<file path="src/rtl/cluster_pkg.sv">
// Shared types and width helpers for the cluster scanner.
package cluster_pkg;

  typedef enum logic [1:0] {
    ST_IDLE   = 2'd0,
    ST_SCAN   = 2'd1,
    ST_REPORT = 2'd2
  } state_t;

  function automatic int ch_width(input int channel_num);
    return (channel_num > 1) ? $clog2(channel_num) : 1;
  endfunction

  function automatic int sum_width(input int data_w, input int channel_num);
    return data_w + ch_width(channel_num);
  endfunction

endpackage

</file>
<file path="src/rtl/cluster_scan_run_tracker.sv">
// Tracks the currently open over-threshold run and reports it on the beat that closes it.
module run_tracker #(
  parameter int DATA_W = 16,
  parameter int CH_W   = 9,
  parameter int SUM_W  = 25,
  parameter int LEN_W  = 10
) (
  input  logic                     clk_clk,
  input  logic                     rst_reset,
  input  logic                     beat,
  input  logic                     restart,
  input  logic                     over,
  input  logic                     final_beat,
  input  logic [CH_W-1:0]          addr,
  input  logic signed [DATA_W-1:0] data,
  output logic                     close_valid,
  output logic [CH_W-1:0]          close_left,
  output logic [CH_W-1:0]          close_right,
  output logic [LEN_W-1:0]         close_len,
  output logic signed [SUM_W-1:0]  close_sum
);

  logic                    active;
  logic [CH_W-1:0]         start;
  logic [LEN_W-1:0]        len;
  logic signed [SUM_W-1:0] sum;

  logic                    open_run;
  logic [CH_W-1:0]         ext_start;
  logic [LEN_W-1:0]        ext_len;
  logic signed [SUM_W-1:0] ext_sum;
  logic signed [SUM_W-1:0] data_ext;

  assign data_ext = {{(SUM_W-DATA_W){data[DATA_W-1]}}, data};

  // A restart beat sees no open run: it is channel 0 of a fresh frame.
  always_comb begin
    open_run    = active && !restart;
    ext_start   = open_run ? start : addr;
    ext_len     = open_run ? len + 1'b1 : LEN_W'(1);
    ext_sum     = (open_run ? sum : '0) + data_ext;
    close_valid = beat && (over ? final_beat : open_run);
    if (over) begin
      close_left  = ext_start;
      close_right = addr;
      close_len   = ext_len;
      close_sum   = ext_sum;
    end else begin
      close_left  = start;
      close_right = addr - 1'b1;
      close_len   = len;
      close_sum   = sum;
    end
  end

  always_ff @(posedge clk_clk or posedge rst_reset) begin
    if (rst_reset) begin
      active <= 1'b0;
      start  <= '0;
      len    <= '0;
      sum    <= '0;
    end else if (beat) begin
      if (over && !final_beat) begin
        active <= 1'b1;
        start  <= ext_start;
        len    <= ext_len;
        sum    <= ext_sum;
      end else begin
        active <= 1'b0;
        start  <= '0;
        len    <= '0;
        sum    <= '0;
      end
    end
  end

endmodule

</file>
<file path="src/rtl/cluster_scan.sv">
// Frame-based cluster finder: counts qualifying over-threshold runs and reports the widest one.
module cluster_scan
  import cluster_pkg::*;
#(
  parameter int  CHANNEL_NUM = 320,
  parameter int  DATA_W      = 16,
  parameter int  CNT_W       = 6,
  localparam int CH_W        = ch_width(CHANNEL_NUM),
  localparam int SUM_W       = sum_width(DATA_W, CHANNEL_NUM)
) (
  input  logic              clk_clk,
  input  logic              rst_reset,
  input  logic [DATA_W-1:0] cfg_threshold,
  input  logic [CH_W-1:0]   cfg_min_size,
  input  logic [DATA_W-1:0] data_in_data,
  input  logic              data_in_valid,
  output logic              data_in_ready,
  input  logic              data_in_startofpacket,
  input  logic              data_in_endofpacket,
  output logic              res_valid,
  input  logic              res_ready,
  output logic              res_found,
  output logic [CNT_W-1:0]  res_count,
  output logic [CH_W-1:0]   res_left,
  output logic [CH_W-1:0]   res_right,
  output logic [SUM_W-1:0]  res_sum,
  output logic              res_error
);

  localparam int              LEN_W     = CH_W + 1;
  localparam logic [CH_W-1:0] LAST_ADDR = CH_W'(CHANNEL_NUM - 1);
  localparam logic [CNT_W-1:0] CNT_MAX  = {CNT_W{1'b1}};

  // Handshake: a beat moves when data_in_valid && data_in_ready; a result
  // is held on res_* from res_valid rising until res_valid && res_ready.
  state_t state, state_nxt;

  logic signed [DATA_W-1:0] thr_q, thr_eff;
  logic [CH_W-1:0]          min_q, min_raw;
  logic [LEN_W-1:0]         min_eff;
  logic [CH_W-1:0]          addr, beat_addr;
  logic [CNT_W-1:0]         count, count_eff;
  logic [CH_W-1:0]          best_left, best_right;
  logic [LEN_W-1:0]         best_len, best_len_eff;
  logic signed [SUM_W-1:0]  best_sum;
  logic                     err;

  logic accept, start, beat, last_addr, final_beat, over, qualify;

  logic                    close_valid;
  logic [CH_W-1:0]         close_left, close_right;
  logic [LEN_W-1:0]        close_len;
  logic signed [SUM_W-1:0] close_sum;

  assign data_in_ready = (state != ST_REPORT);
  assign res_valid     = (state == ST_REPORT);

  // An SOP beat starts a frame from IDLE or aborts and restarts one in SCAN.
  always_comb begin
    accept       = data_in_valid && data_in_ready;
    start        = accept && data_in_startofpacket;
    beat         = accept && (start || state == ST_SCAN);
    beat_addr    = start ? '0 : addr;
    last_addr    = (beat_addr == LAST_ADDR);
    final_beat   = beat && (data_in_endofpacket || last_addr);
    thr_eff      = start ? $signed(cfg_threshold) : thr_q;
    min_raw      = start ? cfg_min_size : min_q;
    min_eff      = (min_raw == '0) ? LEN_W'(1) : {1'b0, min_raw};
    over         = $signed(data_in_data) > thr_eff;
    count_eff    = start ? '0 : count;
    best_len_eff = start ? '0 : best_len;
    qualify      = close_valid && (close_len >= min_eff);
  end

  run_tracker #(
    .DATA_W (DATA_W),
    .CH_W   (CH_W),
    .SUM_W  (SUM_W),
    .LEN_W  (LEN_W)
  ) u_run_tracker (
    .clk_clk     (clk_clk),
    .rst_reset   (rst_reset),
    .beat        (beat),
    .restart     (start),
    .over        (over),
    .final_beat  (final_beat),
    .addr        (beat_addr),
    .data        ($signed(data_in_data)),
    .close_valid (close_valid),
    .close_left  (close_left),
    .close_right (close_right),
    .close_len   (close_len),
    .close_sum   (close_sum)
  );

  always_ff @(posedge clk_clk or posedge rst_reset) begin
    if (rst_reset) state <= ST_IDLE;
    else           state <= state_nxt;
  end

  always_comb begin
    state_nxt = state;
    case (state)
      ST_IDLE, ST_SCAN: begin
        if (beat) state_nxt = final_beat ? ST_REPORT : ST_SCAN;
      end
      ST_REPORT: begin
        if (res_ready) state_nxt = ST_IDLE;
      end
      default: state_nxt = ST_IDLE;
    endcase
  end

  // Later assignments override the SOP clear so a one-beat frame is still scored.
  always_ff @(posedge clk_clk or posedge rst_reset) begin
    if (rst_reset) begin
      thr_q      <= '0;
      min_q      <= '0;
      addr       <= '0;
      count      <= '0;
      best_left  <= '0;
      best_right <= '0;
      best_len   <= '0;
      best_sum   <= '0;
      err        <= 1'b0;
    end else begin
      if (start) begin
        thr_q      <= $signed(cfg_threshold);
        min_q      <= cfg_min_size;
        count      <= '0;
        best_left  <= '0;
        best_right <= '0;
        best_len   <= '0;
        best_sum   <= '0;
        err        <= 1'b0;
      end
      if (beat) addr <= beat_addr + 1'b1;
      if (qualify && count_eff != CNT_MAX) count <= count_eff + 1'b1;
      if (qualify && close_len > best_len_eff) begin
        best_left  <= close_left;
        best_right <= close_right;
        best_len   <= close_len;
        best_sum   <= close_sum;
      end
      if (final_beat) err <= !(data_in_endofpacket && last_addr);
    end
  end

  assign res_count = count;
  assign res_found = (count != '0);
  assign res_left  = best_left;
  assign res_right = best_right;
  assign res_sum   = best_sum;
  assign res_error = err;

endmodule

</file>
<file path="config.mk">
export PLATFORM = ihp-sg13g2
export DESIGN_NAME = cluster_scan
export DESIGN_NICKNAME = d
export VERILOG_FILES = /design/src/rtl/cluster_pkg.sv /design/src/rtl/cluster_scan_run_tracker.sv /design/src/rtl/cluster_scan.sv
export SDC_FILE = /design/constraint.sdc
export NUM_CORES = 1
export LEC_CHECK = 0
export BUFFER_PORTS_ARGS = -buffer_cell sg13g2_buf_2
export CORE_ASPECT_RATIO = 0.6
export CORE_MARGIN = 20
export CORE_UTILIZATION = 55
export DETAILED_ROUTE_END_ITERATION = 7
export HOLD_SLACK_MARGIN = 0.06
export PLACE_DENSITY = 0.77
export SLEW_MARGIN = 20
export SYNTH_ARGS = -nofsm -noshare
export SYNTH_HDL_FRONTEND = slang
export SYNTH_HIERARCHICAL = 1
export SYNTH_SLANG_ARGS = --single-unit
</file>
<file path="constraint.sdc">
create_clock -name clk_clk -period 3.3 [get_ports clk_clk]
set_input_delay 0.33 -clock clk_clk [delete_from_list [all_inputs] [get_ports clk_clk]]
set_output_delay 0.33 -clock clk_clk [all_outputs]
set_load 0.005 [all_outputs]
</file>
# [After elaboration in Yosys (flattened, before gate mapping)]
# Index checks and enable logic that the tools add are counted.
[classes] add_sub_neg=5 order_cmp=3 eq_ne=7 n_mux=31 reduce_logical=23
[op_table] operator="25-bit two-way mux" n=5
[op_table] operator="9-bit two-way mux" n=10
[op_table] operator="10-bit two-way mux" n=5
[op_table] operator="25-bit adder" n=1
[op_table] operator="16-bit > comparator" n=1
[op_table] operator="16-bit two-way mux" n=1
[op_table] operator="6-bit two-way mux" n=2
[op_table] operator="1-bit logical AND" n=11
[op_table] operator="10-bit by 1-bit adder with 10-bit output (second input constant)" n=1
[op_table] operator="10-bit by 9-bit >= comparator with 1-bit output" n=1
[op_table] operator="10-bit > comparator" n=1
[op_table] operator="9-bit by 1-bit adder with 9-bit output (second input constant)" n=1
[op_table] operator="9-bit == test (second input constant)" n=1
[op_table] operator="9-bit logical NOT" n=1
[op_table] operator="9-bit by 1-bit subtractor with 9-bit output (second input constant)" n=1
[op_table] operator="6-bit by 1-bit adder with 6-bit output (second input constant)" n=1
[op_table] operator="2-bit two-way mux" n=3
[op_table] operator="6-bit != test (second input constant)" n=1
[op_table] operator="6-bit nonzero test" n=1
[op_table] operator="1-bit two-way mux" n=4
[op_table] operator="2-bit by 1-bit != test with 1-bit output (second input constant)" n=2
[op_table] operator="2-bit case mux with 2 select lines" n=1
[op_table] operator="2-bit nonzero test" n=2
[op_table] operator="1-bit logical NOT" n=3
[op_table] operator="7 further kinds" n=8
[word_totals] reg_bits=141 inputBits=47 elab_cells=83

# [Longest topological paths before layout]
# Gate-level depths: netlist (run 1).
[depth] ltp_word=12 mapped_depth=30

# [Cells and area by module]
# Netlist (run 1), hierarchy kept.
[by_module_without_submodules] mod="cluster_scan" instances=1 cells_each=537 area_each_um2=9672.3
[by_module_without_submodules] mod="run_tracker" instances=1 cells_each=764 area_each_um2=9221.3

# [Least setup slack after synthesis (run 1)]
# OpenSTA, ideal clock, no wires.
[synth_timing] kind="input to register" startpoint="input data_in_startofpacket" endpoint="register best_len[1]" arrival_ps=3331 required_time_ps=3178 setup_slack_ps=-153 path_stages=26 path_buffers=8 path_cell_list="and2_1 buf_2 nand2_2 buf_4 buf_8 buf_8 mux2_1 xnor2_1 nand3_1 o21ai_1 nand4_1 a221oi_1 buf_1 nand2_1 o21ai_1 buf_1 nand2b_1 a21oi_1 o21ai_1 a221oi_1 nor4_2 a22oi_1 a221oi_1 buf_8 buf_16 mux2_1"
[synth_via] word_cells_on_any_way=24 classes_between="order compare: 3; eq/ne: 1; mux: 9; reduce/logical: 11"
[synth_lines] item="start: declaration" line="cluster_scan.sv:18" source="input logic data_in_startofpacket,"
[synth_lines] item="1-bit logical AND (*)" line="cluster_scan.sv:61" source="start = accept && data_in_startofpacket;"
[synth_lines] item="16-bit two-way mux (*)"
[synth_lines] item="named net thr_eff[9]" line="cluster_scan.sv:38" source="logic signed [DATA_W-1:0] thr_q, thr_eff;"
[synth_lines] item="16-bit > comparator (*)" line="cluster_scan.sv:69" source="over = $signed(data_in_data) > thr_eff;"
[synth_lines] item="named net over" line="cluster_scan.sv:48" source="logic accept, start, beat, last_addr, final_beat, over, qualify;"
[synth_lines] item="10-bit two-way mux (*)" line="cluster_scan_run_tracker.sv:43" source="if (over) begin"
[synth_lines] item="named net close_len[3]" line="cluster_scan.sv:52" source="logic [LEN_W-1:0] close_len;"
[synth_lines] item="10-bit by 9-bit >= comparator with 1-bit output" line="cluster_scan.sv:72" source="qualify = close_valid && (close_len >= min_eff);"
[synth_lines] item="1-bit logical AND" line="cluster_scan.sv:72"
[synth_lines] item="1-bit logical AND (*)" line="cluster_scan.sv:139" source="if (qualify && close_len > best_len_eff) begin"
[synth_lines] item="10-bit two-way mux (*)" line="cluster_scan.sv:139"
[synth_lines] item="end signal: assignment" line="cluster_scan.sv:142" source="best_len <= close_len;"
[synth_lines] item="end: declaration" line="cluster_scan.sv:44" source="logic [LEN_W-1:0] best_len, best_len_eff;"
# Mark *: on every way through the listed nets, which the timed path passes. The rest lies on a longest branch.
# A chain may end at the register's enable or synchronous reset.

# [Worst setup path after layout (run 1)]
[layout_timing] startpoint="register state[1]" endpoint="register best_len[8]"
[layout_via] word_cells_on_any_way=27 classes_between="order compare: 3; eq/ne: 3; mux: 9; reduce/logical: 12"
[layout_lines] item="start: declaration" line="cluster_scan.sv:36" source="state_t state, state_nxt;"
[layout_lines] item="start signal: assignment" line="cluster_scan.sv:98" source="else state <= state_nxt;"
[layout_lines] item="2-bit != test (*)" line="cluster_scan.sv:55" source="assign data_in_ready = (state != ST_REPORT);"
[layout_lines] item="1-bit logical AND (*)" line="cluster_scan.sv:60" source="accept = data_in_valid && data_in_ready;"
[layout_lines] item="1-bit logical AND (*)" line="cluster_scan.sv:61"
[layout_lines] item="16-bit two-way mux (*)"
[layout_lines] item="named net thr_eff[14]" line="cluster_scan.sv:38"
[layout_lines] item="16-bit > comparator (*)" line="cluster_scan.sv:69"
[layout_lines] item="named net over" line="cluster_scan.sv:48"
[layout_lines] item="10-bit two-way mux (*)" line="cluster_scan_run_tracker.sv:43"
[layout_lines] item="named net close_len[6]" line="cluster_scan.sv:52"
[layout_lines] item="10-bit by 9-bit >= comparator with 1-bit output" line="cluster_scan.sv:72"
[layout_lines] item="1-bit logical AND" line="cluster_scan.sv:72"
[layout_lines] item="1-bit logical AND (*)" line="cluster_scan.sv:139"
[layout_lines] item="10-bit two-way mux (*)" line="cluster_scan.sv:139"
# Marked as above.

==> flow_results.xml, run 1 <==
<?xml version="1.0" encoding="UTF-8"?>
<metrics>
  <group name="floorplan">
    <metric name="num_rows" unit="">37</metric>
    <metric name="core" unit="sq mm">0.0334</metric>
    <metric name="start_util" unit="%">56.5</metric>
    <metric name="ioPinCount" unit="">100</metric>
    <metric name="die_h" unit="um">184</metric>
    <metric name="floorplan.die.width" unit="um">279</metric>
    <metric name="die_area" unit="sq mm">0.0513</metric>
    <metric name="well_tap_count" unit="">0</metric>
  </group>
  <group name="yosys">
    <metric name="synth_top_area_cell" unit="">sg13g2_dfrbpq_1</metric>
    <metric name="mappedNetlistArea" unit="sq mm">0.0189</metric>
    <metric name="syn-mean-instance-area" unit="sq um">14.5</metric>
    <metric name="synth.distinct_cells" unit="">42</metric>
    <metric name="synth_warnings" unit="">4</metric>
    <metric name="ys_seq_area_share" unit="%">36.6</metric>
    <metric name="synthesis.instances" unit="">1301</metric>
    <metric name="synth.area.top_cells" unit="">sg13g2_dfrbpq_1 37%, sg13g2_mux2_1 9.3%, sg13g2_o21ai_1 7.2%</metric>
    <metric name="synth_fp_nets" unit="">1348</metric>
    <metric name="netlist.area_leader.share" unit="%">36.6</metric>
    <metric name="synth-seq-cells" unit="">141</metric>
  </group>
  <group name="pwr">
    <metric name="total_leakage_power" unit="uW">0.857</metric>
    <metric name="power_per_cell_area" unit="mW/mm^2">314</metric>
    <metric name="vdd_drop_max" unit="mV">16.0</metric>
  </group>
  <group name="global_routing">
    <metric name="grt_start_max_net_pins" unit="">17</metric>
    <metric name="vias_in_the_first_global_route" unit="">10500</metric>
    <metric name="grt_use_total" unit="%">11.2</metric>
    <metric name="grt_first_pass_wirelength" unit="um">68900</metric>
    <metric name="grt.overflow.total" unit="">0</metric>
    <metric name="initial_antenna_violation_count" unit="">0</metric>
  </group>
  <group name="sta">
    <metric name="total_neg_setup_slack" unit="ps">-2190</metric>
    <metric name="setup_violations" unit="">53</metric>
    <metric name="pins_over_their_fanout_limit" unit="">1</metric>
    <metric name="slew_violations" unit="">0</metric>
    <metric name="finalWorstSetupSlack" unit="ps">-69.0</metric>
    <metric name="slew-limit-headroom" unit="%">83.1</metric>
    <metric name="min_period" unit="ps">3370</metric>
    <metric name="fin_hold_ws" unit="ps">158</metric>
    <metric name="final.setup_skew" unit="ps">10.4</metric>
    <metric name="final_min_period_over_clock_period" unit="%">102</metric>
    <metric name="rsz0062_at_grt" unit="">yes</metric>
    <metric name="max_freq" unit="MHz">297</metric>
    <metric name="timing_hold_violations_final" unit="">0</metric>
    <metric name="transition_time_of_the_tightest_slew_check_pin" unit="ps">425</metric>
  </group>
  <group name="detailed_routing">
    <metric name="ant_nets" unit="">0</metric>
    <metric name="vias" unit="">10400</metric>
    <metric name="postRouteWirelength" unit="um">44600</metric>
    <metric name="avgViaCountPerCell" unit="">6.58</metric>
    <metric name="metal3RoutedLength" unit="um">22500</metric>
    <metric name="drt_pass1_iterations" unit="">5</metric>
    <metric name="dr.first_iter.drc_count" unit="">776</metric>
    <metric name="drcViolationCount" unit="">0</metric>
    <metric name="wl_metal2" unit="um">20100</metric>
    <metric name="wire_per_inst" unit="um">28.1</metric>
    <metric name="wl_metal4" unit="um">1950</metric>
  </group>
  <group name="layout">
    <metric name="final_nets" unit="">1621</metric>
    <metric name="layout.cells.most_common_list" unit="">191 x sg13g2_buf_1, 150 x sg13g2_o21ai_1, 141 x sg13g2_dfrbpq_1</metric>
    <metric name="mostFrequentLayoutCell" unit="">sg13g2_buf_1</metric>
    <metric name="areaGrowthSynthToFinish" unit="%">17.8</metric>
    <metric name="count_of_inserted_antenna_diode_cells" unit="">0</metric>
    <metric name="proportion_of_layout_cells_with_a_drive_suffix_above_1" unit="%">14.3</metric>
  </group>
  <group name="setup_path">
    <metric name="critical_path.endpoint_type" unit="">register</metric>
    <metric name="cp-start-kind" unit="">register</metric>
    <metric name="critical_path.max_fanout" unit="">8</metric>
    <metric name="worst-endpoint-required" unit="ps">3550</metric>
    <metric name="cp_data_arrival_time" unit="ps">3620</metric>
    <metric name="r2r_cells" unit="">26</metric>
    <metric name="crit_type" unit="">register to register</metric>
  </group>
  <group name="run_status">
    <metric name="status" unit="">finished with violations</metric>
    <metric name="failed_checks" unit="">fanout limit, setup timing</metric>
  </group>
  <group name="cts">
    <metric name="ctsLongestPathBuffers" unit="">3</metric>
    <metric name="worst_setup_hold_path_clk_slew" unit="ps">30</metric>
    <metric name="cts_hold_buffers" unit="">0</metric>
    <metric name="htreeDepth" unit="">5</metric>
    <metric name="clock_tree.root_cell" unit="">sg13g2_buf_8</metric>
    <metric name="cts_tree" unit="">built</metric>
    <metric name="clock_sink_count" unit="">141</metric>
    <metric name="clkLatencyLatePin" unit="ps">370</metric>
    <metric name="cts_buffers" unit="">49</metric>
  </group>
  <group name="placement">
    <metric name="port-buffer-count" unit="">99</metric>
    <metric name="gp_congestion" unit="">0.494</metric>
    <metric name="detailedPlacementHpwl" unit="um">33900</metric>
    <metric name="dpl_worst_slack" unit="ps">-370</metric>
  </group>
  <group name="hold_path">
    <metric name="holdPathStages" unit="">3</metric>
    <metric name="timing.hold.worst.class" unit="">input pin to register</metric>
  </group>
  <group name="run">
    <metric name="max_cap_viol_count" unit="">0</metric>
  </group>
</metrics>
[final timing paths]
path	start	endpoint	slack, ps
worst max-delay path	state[1]	best_len[8]	-70
worst max register to register	state[1]	best_len[8]	-70
max in group asynchronous	rst_reset	thr_q[5]	2120
worst min-delay path	res_ready	state[1]	160
worst min register to register	u_run_tracker/start[7]	u_run_tracker/start[7]	300
min in group asynchronous	rst_reset	u_run_tracker/len[2]	310
[what timing repair did]
action | CTS | global route
setup buffers | 13 | 13
setup endpoints to repair | 58 | 80
resized for setup | 23 | 24
pin swaps | 18 | 17
[cells in the mapped netlist (all sizes together)]
cell and number:
nor3 24, and3 15, nand3 52, dfrbpq 141, or2 11, nor4 19, or4 5, buf 106
and4 4, o21ai 150, nand3b 7, inv 80, a21oi 88, nand2b 29, a22oi 43, or3 10
mux2 99, a221oi 17, a21o 28, nand4 18, xnor2 28, nand2 122, and2 85, nor2 81
nor2b 23, xor2 16
[area by class of cell]
type                            count  area (sq um)
Clock inverter                     13          70.8
Inverter                           80           452
Multi-Input combinational cell    974         10300
Sequential cell                   141          6910
Clock buffer                       49          1500
Fill cell                        1653         11200
Timing Repair Buffer              328          3060
[logic make-up (layout without fill, tap and decap cells)]
| logic type | count (synthesis) | after routing | synth area share [%] |
|---|---|---|---|
| muxes | 99 | 99 | 9.53 |
| AOI/OAI and AO/OA | 326 | 326 | 17.2 |
| buffers and inverters | 186 | 470 | 9.49 |
| and+or+nand+nor | 505 | 505 | 23.8 |
| xor gates and xnor gates | 44 | 44 | 3.38 |
| DFF | 141 | 141 | 36.6 |
[critical path, cell delays in order, from the launching register on]
cell and delay [ps]:
sg13g2_dfrbpq_1 170, sg13g2_nor2b_2 130, sg13g2_inv_4 40, sg13g2_nand2_2 60, sg13g2_buf_2 100, sg13g2_mux2_2 200
sg13g2_xnor2_1 100, sg13g2_and3_1 160, sg13g2_a221oi_1 100, sg13g2_nor2b_1 110, sg13g2_a221oi_1 290, sg13g2_buf_8 160
sg13g2_nand2_2 80, sg13g2_buf_8 100, sg13g2_o21ai_1 100, sg13g2_buf_2 130, sg13g2_inv_2 50, sg13g2_buf_2 80
sg13g2_xnor2_1 110, sg13g2_nand3_1 160, sg13g2_a21oi_2 90, sg13g2_o21ai_1 70, sg13g2_a221oi_1 170, sg13g2_buf_4 160
sg13g2_buf_16 90, sg13g2_buf_4 100, sg13g2_mux2_1 160
[where the power goes]
group	total (uW)	internal (uW)	switching, uW
clock	2110	1450	665
sequential	2850	2680	173
combinational	2020	772	1240
[routing by layer]
layer   global-route usage [%]  vias up  part of all wire, %
Metal1                       -     5154                    -
Metal2                    24.1     4840                   45
Metal3                    20.8      417                   50
Metal4                   0.118       12                  4.4
Metal5                       0        -                 0.13
[sequential cells by signal, indices dropped and copies added, names as in the netlist]
register and count:
addr 9, best_len 10, min_q 9, res_count 6, res_error 1, res_left 9
res_right 9, res_sum 25, state 2, thr_q 16, u_run_tracker/active 1, u_run_tracker/len 10
u_run_tracker/start 9, u_run_tracker/sum 25
[metrics by stage]
stage          util (%)  cell area (sq um)  total power [uW]  instances
2_1_floorplan         -              18900              4310       1301
3_3_place_gp       60.2              20100              4720       1498
3_5_place_dp       60.2              20100              4780       1498
4_1_cts            65.9              22000              6920       1573
5_1_grt            66.6              22300              7270       1585
6_report           66.6              22300              6980       1585
Power figures use the tool's default switching activity.
==> run 2: changes to the inputs <==
--- a/config.mk
+++ b/config.mk
@@ -6,12 +6,14 @@
 export NUM_CORES = 1
 export LEC_CHECK = 0
 export BUFFER_PORTS_ARGS = -buffer_cell sg13g2_buf_2
+export CAP_MARGIN = 20
 export CORE_ASPECT_RATIO = 0.6
 export CORE_MARGIN = 20
 export CORE_UTILIZATION = 55
 export DETAILED_ROUTE_END_ITERATION = 7
 export HOLD_SLACK_MARGIN = 0.06
 export PLACE_DENSITY = 0.77
+export SETUP_SLACK_MARGIN = 0.3
 export SLEW_MARGIN = 20
 export SYNTH_ARGS = -nofsm -noshare
 export SYNTH_HDL_FRONTEND = slang
==> run 2 against run 1 <==
Net effect: the flow still finishes with violations (fanout limit, setup timing); fmax decreased by 0.36%; non-clock buffer count increased by 25; critical path depth increased by 4; worst hold slack improved by 9.6 ps; via count increased by 1.2%; first-iteration DRC count decreased by 11%; die area unchanged; worst setup slack got worse by 12 ps; cell area increased by 1.2%; register-to-register slack about the same; sequential power about the same; highest routed layer unchanged.
==> flow_results.xml, run 2 (synthesis gave the netlist of run 1 again) <==
<?xml version="1.0" encoding="UTF-8"?>
<metrics>
  <group name="detailed_routing">
    <metric name="metal3RoutedLength" unit="um">22400</metric>
    <metric name="avgViaCountPerCell" unit="">6.55</metric>
    <metric name="postRouteWirelength" unit="um">44600</metric>
    <metric name="ant_nets" unit="">0</metric>
    <metric name="wl_metal2" unit="um">20100</metric>
    <metric name="wl_metal4" unit="um">1980</metric>
    <metric name="drcViolationCount" unit="">0</metric>
    <metric name="wire_per_inst" unit="um">27.7</metric>
    <metric name="drt_pass1_iterations" unit="">5</metric>
    <metric name="dr.first_iter.drc_count" unit="">689</metric>
    <metric name="vias" unit="">10500</metric>
  </group>
  <group name="layout">
    <metric name="final.fill_count" unit="">1582</metric>
    <metric name="final_nets" unit="">1646</metric>
    <metric name="layout.core_utilization" unit="%">67.4</metric>
    <metric name="multi_input_combinational_cell_area" unit="sq mm">0.0103</metric>
    <metric name="count_of_inserted_antenna_diode_cells" unit="">0</metric>
    <metric name="mostFrequentLayoutCell" unit="">sg13g2_buf_1</metric>
    <metric name="ff_latch_area" unit="sq mm">0.00691</metric>
    <metric name="areaGrowthSynthToFinish" unit="%">19.3</metric>
    <metric name="proportion_of_layout_cells_with_a_drive_suffix_above_1" unit="%">15.4</metric>
    <metric name="layout.cells.most_common_list" unit="">199 x sg13g2_buf_1, 150 x sg13g2_o21ai_1, 141 x sg13g2_dfrbpq_1</metric>
  </group>
  <group name="sta">
    <metric name="slew_violations" unit="">0</metric>
    <metric name="timing_hold_violations_final" unit="">0</metric>
    <metric name="final_min_period_over_clock_period" unit="%">102</metric>
    <metric name="min_period" unit="ps">3380</metric>
    <metric name="setup_violations" unit="">58</metric>
    <metric name="transition_time_of_the_tightest_slew_check_pin" unit="ps">331</metric>
    <metric name="slew-limit-headroom" unit="%">86.8</metric>
    <metric name="max_freq" unit="MHz">296</metric>
    <metric name="total_neg_setup_slack" unit="ps">-3280</metric>
    <metric name="final.setup_skew" unit="ps">6.86</metric>
    <metric name="rsz0062_at_grt" unit="">yes</metric>
    <metric name="pins_over_their_fanout_limit" unit="">1</metric>
    <metric name="finalWorstSetupSlack" unit="ps">-81.0</metric>
  </group>
  <group name="pwr">
    <metric name="power_per_cell_area" unit="mW/mm^2">314</metric>
    <metric name="vdd_drop_max" unit="mV">7.53</metric>
    <metric name="total_leakage_power" unit="uW">0.853</metric>
    <metric name="fin_total_pwr" unit="uW">7080</metric>
  </group>
  <group name="cts">
    <metric name="cts_buffers" unit="">49</metric>
    <metric name="htreeDepth" unit="">5</metric>
    <metric name="clkLatencyLatePin" unit="ps">370</metric>
    <metric name="ctsLongestPathBuffers" unit="">3</metric>
    <metric name="clock_sink_count" unit="">141</metric>
    <metric name="clock_tree.root_cell" unit="">sg13g2_buf_8</metric>
    <metric name="cts_tree" unit="">built</metric>
    <metric name="worst_setup_hold_path_clk_slew" unit="ps">20</metric>
  </group>
  <group name="global_routing">
    <metric name="vias_in_the_first_global_route" unit="">10500</metric>
    <metric name="grt_start_max_net_pins" unit="">17</metric>
    <metric name="grt.overflow.total" unit="">0</metric>
    <metric name="grt_first_pass_wirelength" unit="um">67900</metric>
    <metric name="grt_use_total" unit="%">11.0</metric>
    <metric name="initial_antenna_violation_count" unit="">0</metric>
  </group>
  <group name="setup_path">
    <metric name="worst_reg2reg_path_startpoint" unit="">state[1]</metric>
    <metric name="crit_type" unit="">register to register</metric>
    <metric name="critical_path.endpoint_type" unit="">register</metric>
    <metric name="reg2reg_slack" unit="ps">-80</metric>
    <metric name="worst-endpoint-required" unit="ps">3550</metric>
    <metric name="max_stage_delay" unit="ps">190</metric>
    <metric name="crit_slowest_cell" unit="">sg13g2_mux2_1</metric>
    <metric name="cp_data_arrival_time" unit="ps">3630</metric>
    <metric name="r2r-end" unit="">res_sum[3]</metric>
    <metric name="critical_path.max_fanout" unit="">8</metric>
    <metric name="cp-start-kind" unit="">register</metric>
    <metric name="r2r_cells" unit="">30</metric>
  </group>
  <group name="floorplan">
    <metric name="ioPinCount" unit="">100</metric>
    <metric name="well_tap_count" unit="">0</metric>
    <metric name="core" unit="sq mm">0.0334</metric>
    <metric name="floorplan.die.width" unit="um">279</metric>
    <metric name="num_rows" unit="">37</metric>
    <metric name="die_area" unit="sq mm">0.0513</metric>
    <metric name="die_h" unit="um">184</metric>
    <metric name="start_util" unit="%">56.5</metric>
  </group>
  <group name="hold_path">
    <metric name="timing.hold.worst.class" unit="">input pin to register</metric>
    <metric name="holdPathStages" unit="">2</metric>
    <metric name="min_delay_worst_endpoint" unit="">min_q[0]</metric>
    <metric name="hold_start" unit="">cfg_min_size[0]</metric>
  </group>
  <group name="placement">
    <metric name="dpl_worst_slack" unit="ps">-181</metric>
    <metric name="detailedPlacementHpwl" unit="um">33200</metric>
    <metric name="port-buffer-count" unit="">99</metric>
    <metric name="gp_congestion" unit="">0.513</metric>
  </group>
  <group name="run_status">
    <metric name="status" unit="">finished with violations</metric>
    <metric name="failed_checks" unit="">fanout limit, setup timing</metric>
  </group>
  <group name="run">
    <metric name="max_cap_viol_count" unit="">0</metric>
  </group>
</metrics>
## run 2: per-stage QoR
step / cell area (sq um) / instances / hold WS, ps
floorplan: 19000 / 1301 / 270
global placement: 20100 / 1484 / 286
detailed placement: 20100 / 1484 / 293
CTS: 22200 / 1577 / 125
global route: 22500 / 1610 / 139
finish: 22500 / 1610 / 167
## run 2: area by class of cell
cell class | count | share of cell area (%)
multi-input combinational | 974 | 45.7
sequential | 141 | 30.6
timing repair buffer | 353 | 14.7
clock buffer | 49 | 6.67
inverter | 80 | 2.00
clock inverter | 13 | 0.314
## run 2: critical path, delay by kind of cell, from the launching register on
family	cells	cell delay, ps
buf+inv	11	1130
simple gates	8	810
compound gates	9	790
mux	2	350
flops	1	180
## run 2: power by group
group / internal (uW) / switching (uW)
logic: 854 / 1280
clock network: 1450 / 643
registers: 2680 / 179
total: 4980 / 2100
## run 2: repair_timing
action / in CTS / in global routing
hold buffers: 0 / 0
pin swaps: 26 / 15
cloned: 0 / 0
setup buffers: 31 / 33
endpoints found under the setup margin: 59 / 87
gates resized for setup: 39 / 18
## run 2: worst max-delay path by stage
stage                        endpoint  slack, ps             startpoint  cells past startpoint
after floorplan           best_len[1]         80  data_in_startofpacket                     25
final                      res_sum[3]        -80               state[1]                     30
after global placement     res_sum[3]        -60  data_in_startofpacket                     25
after CTS                 res_sum[14]         40               state[1]                     25
after global routing      res_sum[15]       -300               state[1]                     26
after detailed placement  res_sum[14]       -180  data_in_startofpacket                     25
## run 2: routing by layer
layer / vias to the layer above / global-route usage, % / share of wire [%]
Metal3: 417 / 20.9 / 50
Metal2: 4904 / 23.3 / 45
Metal4: 14 / 0.135 / 4.4
Metal1: 5213 / - / -
Metal5: - / 0 / 0.27
==> run 3: changes to the inputs <==
--- a/config.mk
+++ b/config.mk
@@ -5,11 +5,12 @@
 export SDC_FILE = /design/constraint.sdc
 export NUM_CORES = 1
 export LEC_CHECK = 0
+export ABC_AREA = 1
 export BUFFER_PORTS_ARGS = -buffer_cell sg13g2_buf_2
 export CAP_MARGIN = 20
 export CORE_ASPECT_RATIO = 0.6
 export CORE_MARGIN = 20
-export CORE_UTILIZATION = 55
+export CORE_UTILIZATION = 54
 export DETAILED_ROUTE_END_ITERATION = 7
 export HOLD_SLACK_MARGIN = 0.06
 export PLACE_DENSITY = 0.77
==> run 3 against run 2 <==
Net effect: area after synthesis shrank 17%; largest cell class unchanged; the run still ends with fanout limit, setup timing unresolved; highest routed layer unchanged; worst setup slack got worse by 120 ps; routed wire length fell by 18%.
==> flow_results.xml, run 3 <==
<?xml version="1.0" encoding="UTF-8"?>
<metrics>
  <group name="run_status">
    <metric name="status" unit="">finished with violations</metric>
    <metric name="failed_checks" unit="">fanout limit, setup timing</metric>
  </group>
  <group name="cts">
    <metric name="worst_setup_hold_path_clk_slew" unit="ps">30</metric>
    <metric name="htreeDepth" unit="">5</metric>
    <metric name="clkLatencyLatePin" unit="ps">370</metric>
    <metric name="cts_tree" unit="">built</metric>
    <metric name="clock_tree.root_cell" unit="">sg13g2_buf_8</metric>
    <metric name="clock_sink_count" unit="">141</metric>
    <metric name="cts_buffers" unit="">49</metric>
    <metric name="ctsLongestPathBuffers" unit="">3</metric>
  </group>
  <group name="global_routing">
    <metric name="grt_use_total" unit="%">10.2</metric>
    <metric name="grt_start_max_net_pins" unit="">17</metric>
    <metric name="vias_in_the_first_global_route" unit="">8805</metric>
    <metric name="grt_first_pass_wirelength" unit="um">54700</metric>
    <metric name="grt.overflow.total" unit="">0</metric>
    <metric name="initial_antenna_violation_count" unit="">0</metric>
  </group>
  <group name="placement">
    <metric name="port-buffer-count" unit="">99</metric>
    <metric name="gp_congestion" unit="">0.524</metric>
    <metric name="detailedPlacementHpwl" unit="um">25200</metric>
    <metric name="dpl_worst_slack" unit="ps">-208</metric>
  </group>
  <group name="sta">
    <metric name="setup_violations" unit="">58</metric>
    <metric name="final.setup_skew" unit="ps">8.37</metric>
    <metric name="min_period" unit="ps">3500</metric>
    <metric name="finalWorstSetupSlack" unit="ps">-204</metric>
    <metric name="max_freq" unit="MHz">285</metric>
    <metric name="final_min_period_over_clock_period" unit="%">106</metric>
    <metric name="pins_over_their_fanout_limit" unit="">1</metric>
    <metric name="slew-limit-headroom" unit="%">87.7</metric>
    <metric name="transition_time_of_the_tightest_slew_check_pin" unit="ps">307</metric>
    <metric name="rsz0062_at_grt" unit="">yes</metric>
    <metric name="timing_hold_violations_final" unit="">0</metric>
    <metric name="slew_violations" unit="">0</metric>
    <metric name="fin_hold_ws" unit="ps">161</metric>
  </group>
  <group name="yosys">
    <metric name="synth.area.top_cells" unit="">sg13g2_dfrbpq_1 44%, sg13g2_o21ai_1 11%, sg13g2_nand2_1 10%</metric>
    <metric name="synth_warnings" unit="">4</metric>
    <metric name="synthMostInstantiatedCell" unit="">sg13g2_nand2_1</metric>
    <metric name="mappedNetlistArea" unit="sq mm">0.0157</metric>
    <metric name="synthesis.instances" unit="">1181</metric>
    <metric name="synth.distinct_cells" unit="">35</metric>
    <metric name="netlist.area_leader.share" unit="%">44.1</metric>
    <metric name="syn-mean-instance-area" unit="sq um">13.3</metric>
    <metric name="synth-seq-cells" unit="">141</metric>
    <metric name="synth_top_flop_cell" unit="">sg13g2_dfrbpq_1</metric>
    <metric name="ys_seq_area_share" unit="%">44.1</metric>
    <metric name="synth_top_area_cell" unit="">sg13g2_dfrbpq_1</metric>
    <metric name="synth_top_cells_by_count" unit="">222 x sg13g2_nand2_1, 200 x sg13g2_inv_1, 190 x sg13g2_o21ai_1</metric>
    <metric name="synth_fp_nets" unit="">1228</metric>
  </group>
  <group name="setup_path">
    <metric name="critical_path.endpoint_type" unit="">register</metric>
    <metric name="max_stage_delay" unit="ps">190</metric>
    <metric name="crit_type" unit="">register to register</metric>
    <metric name="critPathBufInv" unit="">29</metric>
    <metric name="critPathTopFamily" unit="">buffers and inverters</metric>
    <metric name="worst_path_most_repeated_cell" unit="">sg13g2_buf_1</metric>
    <metric name="cp_data_arrival_time" unit="ps">3740</metric>
    <metric name="critical_path.max_fanout" unit="">8</metric>
    <metric name="worst-endpoint-required" unit="ps">3530</metric>
    <metric name="cp-start-kind" unit="">register</metric>
    <metric name="crit_slowest_cell" unit="">sg13g2_dfrbpq_2</metric>
  </group>
  <group name="layout">
    <metric name="proportion_of_layout_cells_with_a_drive_suffix_above_1" unit="%">20.0</metric>
    <metric name="mostFrequentLayoutCell" unit="">sg13g2_buf_1</metric>
    <metric name="final.fill_count" unit="">1250</metric>
    <metric name="layout.core_utilization" unit="%">73.0</metric>
    <metric name="layout.cells.most_common_list" unit="">221 x sg13g2_buf_1, 208 x sg13g2_inv_1, 190 x sg13g2_o21ai_1</metric>
    <metric name="count_of_inserted_antenna_diode_cells" unit="">0</metric>
    <metric name="areaGrowthSynthToFinish" unit="%">31.4</metric>
    <metric name="final_nets" unit="">1597</metric>
  </group>
  <group name="detailed_routing">
    <metric name="drt_pass1_iterations" unit="">4</metric>
    <metric name="dr.first_iter.drc_count" unit="">434</metric>
    <metric name="avgViaCountPerCell" unit="">5.73</metric>
    <metric name="drcViolationCount" unit="">0</metric>
    <metric name="postRouteWirelength" unit="um">36500</metric>
    <metric name="ant_nets" unit="">0</metric>
    <metric name="vias" unit="">8944</metric>
    <metric name="wire_per_inst" unit="um">23.4</metric>
  </group>
  <group name="floorplan">
    <metric name="die_area" unit="sq mm">0.0447</metric>
    <metric name="floorplan.die.width" unit="um">260</metric>
    <metric name="well_tap_count" unit="">0</metric>
    <metric name="core" unit="sq mm">0.0282</metric>
    <metric name="ioPinCount" unit="">100</metric>
    <metric name="start_util" unit="%">55.6</metric>
    <metric name="num_rows" unit="">34</metric>
    <metric name="die_h" unit="um">172</metric>
  </group>
  <group name="hold_path">
    <metric name="timing.hold.worst.class" unit="">input pin to register</metric>
  </group>
  <group name="pwr">
    <metric name="power_per_cell_area" unit="mW/mm^2">306</metric>
    <metric name="vdd_drop_max" unit="mV">7.47</metric>
    <metric name="total_leakage_power" unit="uW">0.643</metric>
  </group>
  <group name="run">
    <metric name="max_cap_viol_count" unit="">0</metric>
  </group>
</metrics>
[run 3: changes by cell type after synthesis, sizes merged, moves of 11 or more]
| cell | change |
|---|---|
| a21o | -21 |
| a21oi | -45 |
| a221oi | -16 |
| a22oi | -31 |
| and2 | -80 |
| and3 | -11 |
| buf | -59 |
| inv | +127 |
| mux2 | -95 |
| nand2 | +125 |
| nand4 | -12 |
| nor2 | +13 |
| nor4 | -16 |
| o21ai | +40 |
[run 3: what timing repair did]
action                     in CTS  in global routing
hold buffers                    0                  0
setup buffers                  49                 72
pin swaps                      26                 21
resized for setup              49                 50
setup endpoints to repair      63                 86
[run 3: worst paths after layout]
kind,from,to,slack [ps],cells after the start
max reg2reg,state[0],u_run_tracker/len[8],-200,40
max,state[0],u_run_tracker/len[8],-200,40
min reg2reg,state[1],state[0],280,1
min in group asynchronous,rst_reset,u_run_tracker/active,270,2
min,res_ready,state[1],160,3
max in group asynchronous,rst_reset,thr_q[10],2160,5
[run 3: where the power goes]
| part | switching [uW] | total (uW) | internal (uW) |
|---|---|---|---|
| Clock | 650 | 2100 | 1450 |
| Sequential | 105 | 2790 | 2690 |
| Combinational | 895 | 1410 | 516 |
[run 3: kinds of logic after synthesis]
group                  after synthesis  share of synthesized area [%]
buffers and inverters              254                           11.3
XOR/XNOR                            29                           2.69
AO/OA/AOI/OAI                      253                           15.1
AND/OR/NAND/NOR                    500                           26.3
flip-flops                         141                           44.1
multiplexers                         4                          0.463
[run 3: layer usage]
metal   track usage [%]  wire length, um
Metal2             23.9            17900
Metal3             17.6            16700
Metal4            0.313             1870
Metal5                0                3
[run 3: worst register-to-register path, delay by kind of cell (launching register included)]
kind	cells	stage delay, ps
buffers and inverters	29	2040
AND/OR/NAND/NOR	8	800
AO/OA/AOI/OAI	3	370
flip-flops	1	190
[run 3: cell type report]
type	count	area [sq um]	share of cell area, %
clock buffer	49	1500	7.30
clock inverter	13	70.8	0.344
inverter	207	1190	5.80
multi-input combinational	786	7260	35.2
sequential	141	6910	33.6
timing repair buffer	365	3660	17.8
[run 3: stage by stage]
step                      TNS [ps]  area (sq um)  instances  total power (uW)
after global routing        -22580         20600       1561              6550
after CTS                        0         19700       1489              6150
after global placement        -775         17500       1378              3970
after floorplan                  0         16000       1181              3680
final                        -6680         20600       1561              6300
after detailed placement     -8550         17500       1378              4010
